## config.mk

```make
export PLATFORM = asap7
export DESIGN_NAME = alu_share_sequencer_flat
export DESIGN_NICKNAME = d
export VERILOG_FILES = /design/src/rtl/alu_ops_pkg.sv /design/src/rtl/alu_share_sequencer_if.sv /design/src/rtl/rr_arbiter2.sv /design/src/rtl/alu_share_sequencer.sv /design/src/flat_wrapper.sv
export SDC_FILE = /design/constraint.sdc
export NUM_CORES = 1
export LEC_CHECK = 0
export BUFFER_PORTS_ARGS = -buffer_cell BUFx2_ASAP7_75t_R
export CAP_MARGIN = 20
export CORE_MARGIN = 2.5
export CORE_UTILIZATION = 30
export CORNER = WC
export DETAILED_ROUTE_END_ITERATION = 12
export SYNTH_ARGS = -nofsm -noshare
export SYNTH_HDL_FRONTEND = slang
export SYNTH_SLANG_ARGS = --single-unit
```

## constraint.sdc

```tcl
# times in ps, capacitances in fF
create_clock -name clk -period 515 [get_ports clk]
set_input_delay 25.75 -clock clk [delete_from_list [all_inputs] [get_ports clk]]
set_output_delay 25.75 -clock clk [all_outputs]
set_load 0.5 [all_outputs]
```

## src/rtl/alu_ops_pkg.sv

```systemverilog
// ALU op-code encodings and legality check, shared by the op translator, the ALU and the
// ALU sharing sequencer.
package alu_ops_pkg;

  localparam int ALU_OP_W = 4;

  localparam logic [ALU_OP_W-1:0] ALU_ADD  = 4'b0000;
  localparam logic [ALU_OP_W-1:0] ALU_SUB  = 4'b0001;
  localparam logic [ALU_OP_W-1:0] ALU_SLL  = 4'b0100;
  localparam logic [ALU_OP_W-1:0] ALU_SRL  = 4'b0110;
  localparam logic [ALU_OP_W-1:0] ALU_SRA  = 4'b0111;
  localparam logic [ALU_OP_W-1:0] ALU_AND  = 4'b1001;
  localparam logic [ALU_OP_W-1:0] ALU_OR   = 4'b1010;
  localparam logic [ALU_OP_W-1:0] ALU_XOR  = 4'b1011;
  localparam logic [ALU_OP_W-1:0] ALU_SLTU = 4'b1100;
  localparam logic [ALU_OP_W-1:0] ALU_SLT  = 4'b1101;

  typedef enum logic [1:0] {
    ST_IDLE = 2'd0,
    ST_EXEC = 2'd1,
    ST_RESP = 2'd2
  } seq_state_t;

  function automatic logic is_legal_alu_op(input logic [ALU_OP_W-1:0] op);
    case (op)
      ALU_ADD, ALU_SUB, ALU_SLL, ALU_SRL, ALU_SRA,
      ALU_AND, ALU_OR, ALU_XOR, ALU_SLTU, ALU_SLT: return 1'b1;
      default:                                    return 1'b0;
    endcase
  endfunction

endpackage

```

## src/rtl/alu_share_sequencer_if.sv

```systemverilog
// Request/response channels of both ALU requesters plus the shared ALU drive and result.
// master = requesters/ALU side, slave = sequencer.
interface alu_share_sequencer_if #(
  parameter int XLEN  = 32,
  parameter int TAG_W = 3
);

  logic                              req0_valid;
  logic                              req0_ready;
  logic [alu_ops_pkg::ALU_OP_W-1:0]  req0_op;
  logic [XLEN-1:0]                   req0_a;
  logic [XLEN-1:0]                   req0_b;
  logic [TAG_W-1:0]                  req0_tag;

  logic                              req1_valid;
  logic                              req1_ready;
  logic [alu_ops_pkg::ALU_OP_W-1:0]  req1_op;
  logic [XLEN-1:0]                   req1_a;
  logic [XLEN-1:0]                   req1_b;
  logic [TAG_W-1:0]                  req1_tag;

  logic [alu_ops_pkg::ALU_OP_W-1:0]  alu_op;
  logic [XLEN-1:0]                   alu_a;
  logic [XLEN-1:0]                   alu_b;
  logic [XLEN-1:0]                   alu_result;

  logic                              rsp0_valid;
  logic                              rsp0_ready;
  logic [XLEN-1:0]                   rsp0_result;
  logic [TAG_W-1:0]                  rsp0_tag;
  logic                              rsp0_err;

  logic                              rsp1_valid;
  logic                              rsp1_ready;
  logic [XLEN-1:0]                   rsp1_result;
  logic [TAG_W-1:0]                  rsp1_tag;
  logic                              rsp1_err;

  modport master (
    output req0_valid, req0_op, req0_a, req0_b, req0_tag,
    input  req0_ready,
    output req1_valid, req1_op, req1_a, req1_b, req1_tag,
    input  req1_ready,
    input  alu_op, alu_a, alu_b,
    output alu_result,
    input  rsp0_valid, rsp0_result, rsp0_tag, rsp0_err,
    output rsp0_ready,
    input  rsp1_valid, rsp1_result, rsp1_tag, rsp1_err,
    output rsp1_ready
  );

  modport slave (
    input  req0_valid, req0_op, req0_a, req0_b, req0_tag,
    output req0_ready,
    input  req1_valid, req1_op, req1_a, req1_b, req1_tag,
    output req1_ready,
    output alu_op, alu_a, alu_b,
    input  alu_result,
    output rsp0_valid, rsp0_result, rsp0_tag, rsp0_err,
    input  rsp0_ready,
    output rsp1_valid, rsp1_result, rsp1_tag, rsp1_err,
    input  rsp1_ready
  );

endinterface

```

## src/rtl/rr_arbiter2.sv

```systemverilog
// Two-way round-robin arbiter: on a tie the port that did not win last time is granted.
// last_grant resets to 1 so port 0 wins the first tie.
module rr_arbiter2 (
  input  logic       clk,
  input  logic       reset_n,
  input  logic [1:0] valid,
  input  logic       advance,
  output logic [1:0] grant
);

  logic last_grant;

  always_comb begin
    grant = valid;
    if (valid == 2'b11) begin
      grant = last_grant ? 2'b01 : 2'b10;
    end
  end

  always_ff @(posedge clk or negedge reset_n) begin
    if (!reset_n) begin
      last_grant <= 1'b1;
    end else if (advance) begin
      last_grant <= grant[1];
    end
  end

endmodule

```

## src/rtl/alu_share_sequencer.sv

```systemverilog
// Shares one combinational ALU between two requesters: round-robin grant, operand capture,
// one ALU evaluation, registered result returned on the winner's response channel.
//
// state   | meaning
// --------+-------------------------------------------------------------
// ST_IDLE | waiting for a request; ready raised on the granted port only
// ST_EXEC | latched operands on the ALU, result/err captured this cycle
// ST_RESP | result held on the owner's response channel until taken
module alu_share_sequencer
  import alu_ops_pkg::*;
#(
  parameter int XLEN  = 32,
  parameter int TAG_W = 3
) (
  input  logic                 clk,
  input  logic                 reset_n,
  alu_share_sequencer_if.slave bus
);

  seq_state_t state, state_nxt;

  logic [1:0]          req_valid;
  logic [1:0]          grant;
  logic                accept;
  logic                owner_q;
  logic [ALU_OP_W-1:0] op_q;
  logic [XLEN-1:0]     a_q;
  logic [XLEN-1:0]     b_q;
  logic [TAG_W-1:0]    tag_q;
  logic [XLEN-1:0]     result_q;
  logic                err_q;

  assign req_valid = {bus.req1_valid, bus.req0_valid};

  rr_arbiter2 u_arb (
    .clk     (clk),
    .reset_n (reset_n),
    .valid   (req_valid),
    .advance (accept),
    .grant   (grant)
  );

  // ready depends only on valids, arbiter state and FSM state; never on response ready
  always_comb begin
    state_nxt      = state;
    accept         = 1'b0;
    bus.req0_ready = 1'b0;
    bus.req1_ready = 1'b0;
    bus.rsp0_valid = 1'b0;
    bus.rsp1_valid = 1'b0;
    case (state)
      ST_IDLE: begin
        bus.req0_ready = grant[0] & reset_n;
        bus.req1_ready = grant[1] & reset_n;
        accept         = |grant;
        if (accept) begin
          state_nxt = ST_EXEC;
        end
      end
      ST_EXEC: begin
        state_nxt = ST_RESP;
      end
      ST_RESP: begin
        bus.rsp0_valid = ~owner_q;
        bus.rsp1_valid = owner_q;
        if (owner_q ? bus.rsp1_ready : bus.rsp0_ready) begin
          state_nxt = ST_IDLE;
        end
      end
      default: begin
        state_nxt = ST_IDLE;
      end
    endcase
  end

  always_ff @(posedge clk or negedge reset_n) begin
    if (!reset_n) begin
      state    <= ST_IDLE;
      owner_q  <= 1'b0;
      op_q     <= '0;
      a_q      <= '0;
      b_q      <= '0;
      tag_q    <= '0;
      result_q <= '0;
      err_q    <= 1'b0;
    end else begin
      state <= state_nxt;
      if (accept) begin
        owner_q <= grant[1];
        op_q    <= grant[1] ? bus.req1_op  : bus.req0_op;
        a_q     <= grant[1] ? bus.req1_a   : bus.req0_a;
        b_q     <= grant[1] ? bus.req1_b   : bus.req0_b;
        tag_q   <= grant[1] ? bus.req1_tag : bus.req0_tag;
      end
      if (state == ST_EXEC) begin
        if (is_legal_alu_op(op_q)) begin
          result_q <= bus.alu_result;
          err_q    <= 1'b0;
        end else begin
          result_q <= '0;
          err_q    <= 1'b1;
        end
      end
    end
  end

  // ALU inputs come straight from the operand registers, so they hold when idle
  assign bus.alu_op = op_q;
  assign bus.alu_a  = a_q;
  assign bus.alu_b  = b_q;

  assign bus.rsp0_result = owner_q ? '0   : result_q;
  assign bus.rsp0_tag    = owner_q ? '0   : tag_q;
  assign bus.rsp0_err    = ~owner_q & err_q;
  assign bus.rsp1_result = owner_q ? result_q : '0;
  assign bus.rsp1_tag    = owner_q ? tag_q    : '0;
  assign bus.rsp1_err    = owner_q & err_q;

endmodule
```

## src/flat_wrapper.sv

```systemverilog
// flat-port wrapper written by rule: the top's interface ports become plain ports
module alu_share_sequencer_flat import alu_ops_pkg::*;
#(
  parameter int XLEN  = 32,
  parameter int TAG_W = 3
)
  (clk, reset_n, bus_req0_valid, bus_req0_op, bus_req0_a, bus_req0_b, bus_req0_tag, bus_req0_ready, bus_req1_valid, bus_req1_op, bus_req1_a, bus_req1_b, bus_req1_tag, bus_req1_ready, bus_alu_op, bus_alu_a, bus_alu_b, bus_alu_result, bus_rsp0_valid, bus_rsp0_result, bus_rsp0_tag, bus_rsp0_err, bus_rsp0_ready, bus_rsp1_valid, bus_rsp1_result, bus_rsp1_tag, bus_rsp1_err, bus_rsp1_ready);
  alu_share_sequencer_if #(.XLEN(XLEN), .TAG_W(TAG_W)) bus_i ();
  input  logic clk;
  input  logic reset_n;
  input wire logic [$bits(bus_i.req0_valid)-1:0] bus_req0_valid;
  input wire logic [$bits(bus_i.req0_op)-1:0] bus_req0_op;
  input wire logic [$bits(bus_i.req0_a)-1:0] bus_req0_a;
  input wire logic [$bits(bus_i.req0_b)-1:0] bus_req0_b;
  input wire logic [$bits(bus_i.req0_tag)-1:0] bus_req0_tag;
  output wire logic [$bits(bus_i.req0_ready)-1:0] bus_req0_ready;
  input wire logic [$bits(bus_i.req1_valid)-1:0] bus_req1_valid;
  input wire logic [$bits(bus_i.req1_op)-1:0] bus_req1_op;
  input wire logic [$bits(bus_i.req1_a)-1:0] bus_req1_a;
  input wire logic [$bits(bus_i.req1_b)-1:0] bus_req1_b;
  input wire logic [$bits(bus_i.req1_tag)-1:0] bus_req1_tag;
  output wire logic [$bits(bus_i.req1_ready)-1:0] bus_req1_ready;
  output wire logic [$bits(bus_i.alu_op)-1:0] bus_alu_op;
  output wire logic [$bits(bus_i.alu_a)-1:0] bus_alu_a;
  output wire logic [$bits(bus_i.alu_b)-1:0] bus_alu_b;
  input wire logic [$bits(bus_i.alu_result)-1:0] bus_alu_result;
  output wire logic [$bits(bus_i.rsp0_valid)-1:0] bus_rsp0_valid;
  output wire logic [$bits(bus_i.rsp0_result)-1:0] bus_rsp0_result;
  output wire logic [$bits(bus_i.rsp0_tag)-1:0] bus_rsp0_tag;
  output wire logic [$bits(bus_i.rsp0_err)-1:0] bus_rsp0_err;
  input wire logic [$bits(bus_i.rsp0_ready)-1:0] bus_rsp0_ready;
  output wire logic [$bits(bus_i.rsp1_valid)-1:0] bus_rsp1_valid;
  output wire logic [$bits(bus_i.rsp1_result)-1:0] bus_rsp1_result;
  output wire logic [$bits(bus_i.rsp1_tag)-1:0] bus_rsp1_tag;
  output wire logic [$bits(bus_i.rsp1_err)-1:0] bus_rsp1_err;
  input wire logic [$bits(bus_i.rsp1_ready)-1:0] bus_rsp1_ready;
  assign bus_i.req0_valid = bus_req0_valid;
  assign bus_i.req0_op = bus_req0_op;
  assign bus_i.req0_a = bus_req0_a;
  assign bus_i.req0_b = bus_req0_b;
  assign bus_i.req0_tag = bus_req0_tag;
  assign bus_req0_ready = bus_i.req0_ready;
  assign bus_i.req1_valid = bus_req1_valid;
  assign bus_i.req1_op = bus_req1_op;
  assign bus_i.req1_a = bus_req1_a;
  assign bus_i.req1_b = bus_req1_b;
  assign bus_i.req1_tag = bus_req1_tag;
  assign bus_req1_ready = bus_i.req1_ready;
  assign bus_alu_op = bus_i.alu_op;
  assign bus_alu_a = bus_i.alu_a;
  assign bus_alu_b = bus_i.alu_b;
  assign bus_i.alu_result = bus_alu_result;
  assign bus_rsp0_valid = bus_i.rsp0_valid;
  assign bus_rsp0_result = bus_i.rsp0_result;
  assign bus_rsp0_tag = bus_i.rsp0_tag;
  assign bus_rsp0_err = bus_i.rsp0_err;
  assign bus_i.rsp0_ready = bus_rsp0_ready;
  assign bus_rsp1_valid = bus_i.rsp1_valid;
  assign bus_rsp1_result = bus_i.rsp1_result;
  assign bus_rsp1_tag = bus_i.rsp1_tag;
  assign bus_rsp1_err = bus_i.rsp1_err;
  assign bus_i.rsp1_ready = bus_rsp1_ready;
  alu_share_sequencer #(.XLEN(XLEN), .TAG_W(TAG_W)) u_core (.clk(clk), .reset_n(reset_n), .bus(bus_i));
endmodule
```

**After elaboration in Yosys (flattened, before gate mapping)**

Memory sizes are Yosys's and may differ from the RTL's.
Cells that the tools add are included.

- Input port bits: 180
- Memory bits (read-only): 16
- Logic and storage cells: 45
- Latch bits: 0
- Memories kept: 1
- Flip-flop bits (word level): 108
- Bits in writable memories: 0

Memory list:

| memory | depth | bits a word | read ports | clocked after memory_dff | write ports | line | source |
|---|---|---|---|---|---|---|---|
| (no name shown) | 16 | 1 | 1 | 0 | 0 | alu_ops_pkg.sv:25 | `case (op)` |

- $mul: 0
- Shift-type cells: 0
- Reduce and logical (&&, ||, !) cells: 3
- Order comparisons: 0
- Divide/modulo/power cells: 0
- Bitwise logic cells: 5
- Mux-type cells: 22
- Eq/ne operators: 5
- Add/sub/neg operators: 0

Operator list:

| cell | number |
|---|---|
| $mux 32 | 5 |
| $mux 3 | 3 |
| $mux 1 | 8 |
| $mux 2 | 4 |
| $pmux 2 s3 | 1 |
| $and 1x1->1 | 4 |
| $eq 2x2->1 const B | 2 |
| $mux 4 | 1 |
| $ne 2x1->1 const B | 2 |
| $eq 2x1->1 const B | 1 |
| $logic_not 2->1 | 1 |
| $reduce_and 2->1 | 1 |
| $reduce_or 2->1 | 1 |
| $not 1->1 | 1 |

**Depth between registers and ports, before layout**

Gate-level depths: netlist of run 1.

- Depth after elaboration: 5
- Mapped depth: 5
- Depth with buffers taken out: 4

**Hierarchy**

Synthesis of run 1 repeated with hierarchy kept, for this count alone.

- Cells, all modules: 678
- Area, all modules: 90.673 µm²

By module, submodules not included:

| module | area each (µm²) | seq. area each (µm²) | cells an instance | times used |
|---|---|---|---|---|
| alu_share_sequencer | 89.784 | 40.562 | 671 | 1 |
| rr_arbiter2 | 0.889 | 0.379 | 7 | 1 |

**Least setup slack after synthesis of run 1**

Ideal clock, no wire load.

- Path type: register -> register
- From: register u_core.state[1]
- To: register u_core.a_q[0], in the netlist u_core.bus.alu_a[0]
- Setup time: 34.1 ps
- Cell stages (with the launch flop): 6
- Clock period less this slack: 369.8 ps
- Buffers on the path: 2
- Slack: 145.2 ps
- Arrival: 335.7 ps
- Cells stage by stage: DFFASRHQNx1 -> AND2x2 -> OAI21x1 -> BUFx3 -> BUFx2 -> OA21x2

- Longest elaborated chain between the ends: 2

Ends and longest elaborated chain:

| what | line | source |
|---|---|---|
| from (decl) | alu_share_sequencer.sv:20 | `seq_state_t state, state_nxt;` |
| from (signal assigned) | alu_share_sequencer.sv:87 | `state <= state_nxt;` |
| $logic_not 2->1 | alu_share_sequencer.sv:51 | `case (state)` |
| $mux 1 | alu_share_sequencer.sv:51 |  |
| to (signal assigned) | alu_share_sequencer.sv:91 | `a_q <= grant[1] ? bus.req1_a : bus.req0_a;` |
| to (decl) | alu_share_sequencer.sv:27 | `logic [XLEN-1:0] a_q;` |

No other way between the ends.
A chain may end at the register's enable or synchronous reset.

**Worst setup path after layout of run 1**

- From: register u_core.owner_q
- To: output port bus_rsp0_result[19]

- Longest elaborated chain between the ends: 1

Ends and longest elaborated chain:

| what | line | source |
|---|---|---|
| from (decl) | alu_share_sequencer.sv:25 | `logic owner_q;` |
| from (signal assigned) | alu_share_sequencer.sv:89 | `owner_q <= grant[1];` |
| $mux 32 | alu_share_sequencer.sv:112 | `assign bus.rsp0_result = owner_q ? '0 : result_q;` |
| to (decl) | flat_wrapper.sv:28 | `output wire logic [$bits(bus_i.rsp0_result)-1:0] bus_rsp0_result;` |

No other way between the ends.

==> results of run 1 <==
placed cells by master, fill, tap and decap left out, types with 3 or more instances in the layout:
master,Yosys,layout
BUFx2,54,510
DFFASRHQNx1,108,108
TIEHIx1,1,108
INVx1,104,104
NAND2x1,74,74
AO21x1,73,73
OA21x2,72,72
OA211x2,72,72
NOR2x1,40,40
AND2x2,34,34
AO22x2,29,29
BUFx4,0,9
AND3x1,4,4
BUFx6f,3,4
BUFx5,0,4
BUFx3,3,4
AO22x1,3,3
state kept, by name, indices dropped and copies added (netlist names):
name,cells
u_core.bus.alu_op,4
u_core.bus.alu_b,32
u_core.result_q,32
u_core.state,2
u_core.tag_q,3
u_core.err_q,1
u_core.u_arb.last_grant,1
u_core.owner_q,1
u_core.bus.alu_a,32
layer usage:
layer,up-vias,wire length [microns]
M1,3315,-
M2,4564,1213
M3,629,1325
M4,150,568
M5,0,234
M6,0,0
M7,-,0
cell families after synthesis:
family / synth area share (%)
AOI/OAI and AO/OA: 29.84
xor gates and xnor gates: 0.1750
buffers and inverters: 10.09
DFF: 44.68
other: 0.04774
and+or+nand+nor: 15.17
layout make-up:
type	instances	share of cell area (%)
well taps	126	2.716
clock buffers	11	0.7866
multi-input cells	412	30.59
clock inverters	5	0.3341
repair buffers	520	28.41
tie cells	108	3.491
inverters	105	3.416
flip-flops and latches	108	30.26
worst register-to-register path, stage delays in order (launching register included):
cell	delay (ps)
DFFASRHQNx1	116
INVx1	36
NAND2x1	78
BUFx3	87
AO22x2	55
BUFx2	26
power groups by stage:
stage / combinational, mW / sequential, mW / clock [mW]
floorplan: 0.445 / 0.403 / 0
global placement: 0.623 / 0.415 / 0
detailed placement: 0.628 / 0.414 / 0
CTS: 0.677 / 0.410 / 0.102
global route: 0.714 / 0.416 / 0.107
finish: 0.670 / 0.408 / 0.0985
path summary, 6_finish.rpt:
path	endpoint	cells after the start	start	slack, ps
max in group asynchronous	u_core.result_q[24]	4	reset_n	422
setup / recovery	bus_rsp0_result[19]	3	u_core.owner_q	48
hold / removal	u_core.bus.alu_a[23]	4	reset_n	5
min in group clk	u_core.result_q[31]	4	bus_alu_result[31]	5
setup reg to reg	u_core.result_q[4]	5	u_core.state[0]	90
hold reg to reg	u_core.err_q	1	u_core.err_q	101
per-stage QoR:
step | instance area, sq um | std cells | hold slack [ps] | power [mW] | setup slack [ps]
after global placement | 120.5 | 1198 | 57.37 | 1.038 | 117.7
after floorplan | 96.30 | 793 | -17.09 | 0.8480 | 145.2
after detailed placement | 120.5 | 1198 | 58.46 | 1.042 | 110.6
final | 135.3 | 1395 | 4.509 | 1.176 | 47.98
after global routing | 135.3 | 1395 | -0.1744 | 1.236 | 23.50
after CTS | 134.6 | 1386 | 0.1654 | 1.189 | 45.37
==> impl_metrics.json, run 1 <==
{
  "power.leakage_nw": 1387,
  "async_flop_share_pct": 100.0,
  "grt_use_m2_pct": 15.81,
  "critPathRequiredTime_ps": 489,
  "pin_count": 324,
  "tritoncts": "built",
  "drive_gt1_share_pct": 58.79,
  "die-width_microns": 22.48,
  "arrival_ps": 441,
  "drv_slew": 0,
  "final_nets": 1444,
  "rsz0062_at_grt": "no",
  "synth_area_per_cell_sq_um": 0.1336,
  "multi_input_area_sq_um": 41.39,
  "clk_pin_slew_worst_paths_ps": 50,
  "ir_drop_v": 0.002839,
  "clock_latency_ps": 98,
  "die_h_microns": 22.48,
  "setup-tns-final_ps": 0,
  "power.density_nw_per_um2": 8695,
  "status": "complete, no violations",
  "cp_top_family": "buffers and inverters",
  "initial_utilization_pct": 30.98,
  "synth_flop_cell": "DFFASRHQNx1",
  "htreeDepth": 3,
  "rows": 63,
  "routabilityCongestion": 0.5562,
  "fin_util_pct": 45.75,
  "wl_per_cell_microns": 2.396,
  "synth.ff_latch_count": 108,
  "hold_violations": 0,
  "critPathBufInv": 2,
  "routed_wl_microns": 3342,
  "p_int_mw": 0.7367,
  "register_area_sq_um": 40.94,
  "cp_max_fo": 49,
  "cts_sinks": 108,
  "antenna_cells": 0,
  "grt_max_degree": 76,
  "pwr-share-clk_pct": 8.4,
  "m4_usage_pct": 6.062,
  "core_area_sq_um": 295.8,
  "p_comb_share_pct": 56.9,
  "yosys-top-cells-area": "DFFASRHQNx1 (45%), OA211x2 (9.2%), OA21x2 (8.0%)",
  "synth_top_area_cell": "DFFASRHQNx1",
  "hold_buffers": 172,
  "finalCriticalPeriod_ps": 467.0,
  "viasPerCell": 6.206,
  "grt_pass1_wl_microns": 4803,
  "dpl.hpwl_microns": 2530,
  "hp-class": "in -> async",
  "ys_warn_count": 1,
  "post-route-period-util_pct": 90.68,
  "grt-ovfl-total": 0,
  "maxCapViolations": 0,
  "postCtsSetupBuffers": 0,
  "firstDrtPassIters": 4,
  "synthCells": 686,
  "yosysTopAreaCellShare_pct": 44.68,
  "seq_power_share_pct": 34.7,
  "timing.fmax_mhz": 2141,
  "numCtsBuffers": 9,
  "crit_chain": "BUFx3 > AND2x2 > BUFx2",
  "synth_area_sq_um": 91.62,
  "synth_cell_types": 24,
  "n_fill_cell": 1580,
  "timing.slew.headroom_pct": 30.57,
  "root_buffer": "BUFx4",
  "areaGrowthSynthToFinish_pct": 47.68,
  "num_vias": 8658,
  "grt.busiest_layer": "M2",
  "grt.total_usage_pct": 7.640,
  "drcViolationCount": 0,
  "io_buffer_count": 323,
  "cts_buffer_depth": 2,
  "yosysSeqAreaShare_pct": 44.68,
  "finClkSkew_ps": 6.753,
  "yosysMostFrequentCell": "DFFASRHQNx1",
  "startpoint_type": "flip-flop",
  "max_stage_delay_ps": 120,
  "ys_top_cells_by_count": "DFFASRHQNx1 (108), INVx1 (104), NAND2x1 (74)",
  "worstMarginPinSlew_ps": 222.2,
  "p_sw_share_pct": 37.26,
  "p_switching_mw": 0.4383,
  "grt_use_m3_pct": 13.02,
  "setup_viol": 0,
  "ant_nets": 0,
  "cp_slowest_cell": "BUFx3",
  "die-area_sq_um": 505.1,
  "cp-end-kind": "output port",
  "first_iter_violations": 265,
  "first_global_vias": 7961,
  "path_class": "reg -> out"
}
Note: power is estimated with default switching activity, not from simulation.
==> inputs of run 2 (changes only) <==
--- a/config.mk
+++ b/config.mk
@@ -11,6 +11,7 @@
 export CORE_UTILIZATION = 30
 export CORNER = WC
 export DETAILED_ROUTE_END_ITERATION = 12
+export REMOVE_ABC_BUFFERS = 1
 export SYNTH_ARGS = -nofsm -noshare
 export SYNTH_HDL_FRONTEND = slang
 export SYNTH_SLANG_ARGS = --single-unit
==> run 2 against run 1 <==
  * Final cell count grew 1.2%
  * Clock power increased by 9%
  * Wire length is 0.18% lower
  * Via count rose by 3.3%
  * Sequential power is essentially flat
  * Critical endpoint is now bus_req1_ready
  * Largest power group unchanged
  * Highest routed layer unchanged
==> impl_metrics.json, run 2 (same netlist as run 1, synthesis figures left out) <==
{
  "pwr-share-clk_pct": 9.1,
  "p_comb_share_pct": 56.6,
  "htreeDepth": 3,
  "routed_wl_microns": 3336,
  "whs_ps": 5.985,
  "wl_per_cell_microns": 2.363,
  "path_class": "reg -> out",
  "p_sw_share_pct": 37.10,
  "setup_viol": 0,
  "finalCriticalPeriod_ps": 446.5,
  "firstDrtPassIters": 4,
  "timing.fmax_mhz": 2240,
  "root_buffer": "BUFx4",
  "final_common_cell": "BUFx2",
  "seq_power_share_pct": 34.4,
  "finalPower_mw": 1.186,
  "grt-ovfl-total": 0,
  "final_nets": 1461,
  "drv_slew": 0,
  "pre_cts_slack_ps": 118.0,
  "m4_usage_pct": 6.865,
  "hold_violations": 0,
  "num_vias": 8941,
  "cp-end-kind": "output port",
  "first_global_vias": 7947,
  "timing.slew.headroom_pct": 20.19,
  "finClkSkew_ps": 7.375,
  "drcViolationCount": 0,
  "p_int_mw": 0.7447,
  "critPathRequiredTime_ps": 489,
  "maxCapViolations": 0,
  "viasPerCell": 6.332,
  "die-width_microns": 22.48,
  "p_switching_mw": 0.4401,
  "die-area_sq_um": 505.1,
  "post-route-period-util_pct": 86.70,
  "clk_pin_slew_worst_paths_ps": 51,
  "register_area_sq_um": 40.94,
  "areaGrowthSynthToFinish_pct": 49.57,
  "hp-class": "in -> reg",
  "power.leakage_nw": 1412,
  "pin_count": 324,
  "ant_nets": 0,
  "hold_buffers": 165,
  "grt.total_usage_pct": 7.546,
  "grt_pass1_wl_microns": 4769,
  "postCtsSetupBuffers": 0,
  "rsz0062_at_grt": "no",
  "final_cell_mix": "BUFx2 (524), DFFASRHQNx1 (108), TIEHIx1 (108), INVx1 (104), NAND2x1 (74)",
  "clock_latency_ps": 98,
  "cp_max_fo": 75,
  "n_fill_cell": 1529,
  "grt_use_m3_pct": 12.08,
  "status": "complete, no violations",
  "numCtsBuffers": 9,
  "die_h_microns": 22.48,
  "first_iter_violations": 208,
  "multi_input_area_sq_um": 41.39,
  "power.density_nw_per_um2": 8656,
  "ir_drop_v": 0.003153,
  "grt_use_m2_pct": 16.20,
  "routabilityCongestion": 0.5628,
  "io_buffer_count": 323,
  "setup-tns-final_ps": 0,
  "setup_ws_ps": 68.47,
  "rows": 63,
  "grt_max_degree": 76,
  "arrival_ps": 421,
  "tritoncts": "built",
  "drive_gt1_share_pct": 59.33,
  "core_area_sq_um": 295.8,
  "dpl.hpwl_microns": 2477,
  "grt.busiest_layer": "M2",
  "antenna_cells": 0,
  "cts_sinks": 108,
  "worstMarginPinSlew_ps": 255.4,
  "startpoint_type": "flip-flop",
  "cts_buffer_depth": 2,
  "initial_utilization_pct": 30.98
}
run 2: worst paths after layout:
kind | from | to | slack, ps | cells past startpoint
min | bus_req0_a[8] | u_core.bus.alu_a[8] | 6 | 4
max in group asynchronous | reset_n | u_core.bus.alu_b[14] | 424 | 4
min in group asynchronous | reset_n | u_core.result_q[28] | 7 | 4
max | u_core.u_arb.last_grant | bus_req1_ready | 68 | 4
min reg2reg | u_core.bus.alu_b[19] | u_core.bus.alu_b[19] | 101 | 2
max reg2reg | u_core.bus.alu_op[2] | u_core.result_q[5] | 95 | 5
run 2: power groups by stage:
| stage | Clock (mW) | Combinational (mW) | Sequential [mW] |
|---|---|---|---|
| floorplan | 0 | 0.435 | 0.434 |
| global placement | 0 | 0.629 | 0.413 |
| detailed placement | 0 | 0.631 | 0.413 |
| CTS | 0.111 | 0.673 | 0.408 |
| global route | 0.116 | 0.713 | 0.415 |
| finish | 0.107 | 0.671 | 0.408 |
run 2: cell type report:
| class | count | area share [%] |
|---|---|---|
| Tap cell | 126 | 2.681 |
| Multi-Input combinational cell | 412 | 30.21 |
| Clock buffer | 12 | 1.000 |
| Tie cell | 108 | 3.447 |
| Sequential cell | 108 | 29.88 |
| Timing Repair Buffer | 537 | 29.14 |
| Clock inverter | 4 | 0.2766 |
| Inverter | 105 | 3.373 |
run 2: metal layers:
layer / vias to the layer above / part of all wire (%) / wire length (microns)
M4: 117 / 20 / 666
M7: - / 0 / 0
M1: 3349 / - / -
M3: 725 / 38 / 1265
M6: 0 / 0 / 0
M5: 0 / 5.1 / 169
M2: 4750 / 37 / 1234
run 2: critical path, cell delays in order (launching register included):
cell	delay [ps]
DFFASRHQNx1	100
BUFx5	79
OA21x2	68
AND3x1	37
BUFx2	28
run 2: stage by stage:
step	instances	cell area, sq um	utilization (%)
6_report	1412	137.0	46.33
5_1_grt	1412	137.0	46.33
4_1_cts	1378	134.6	45.49
3_5_place_dp	1197	120.7	40.80
3_3_place_gp	1197	120.7	40.80
2_1_floorplan	733	91.66	-
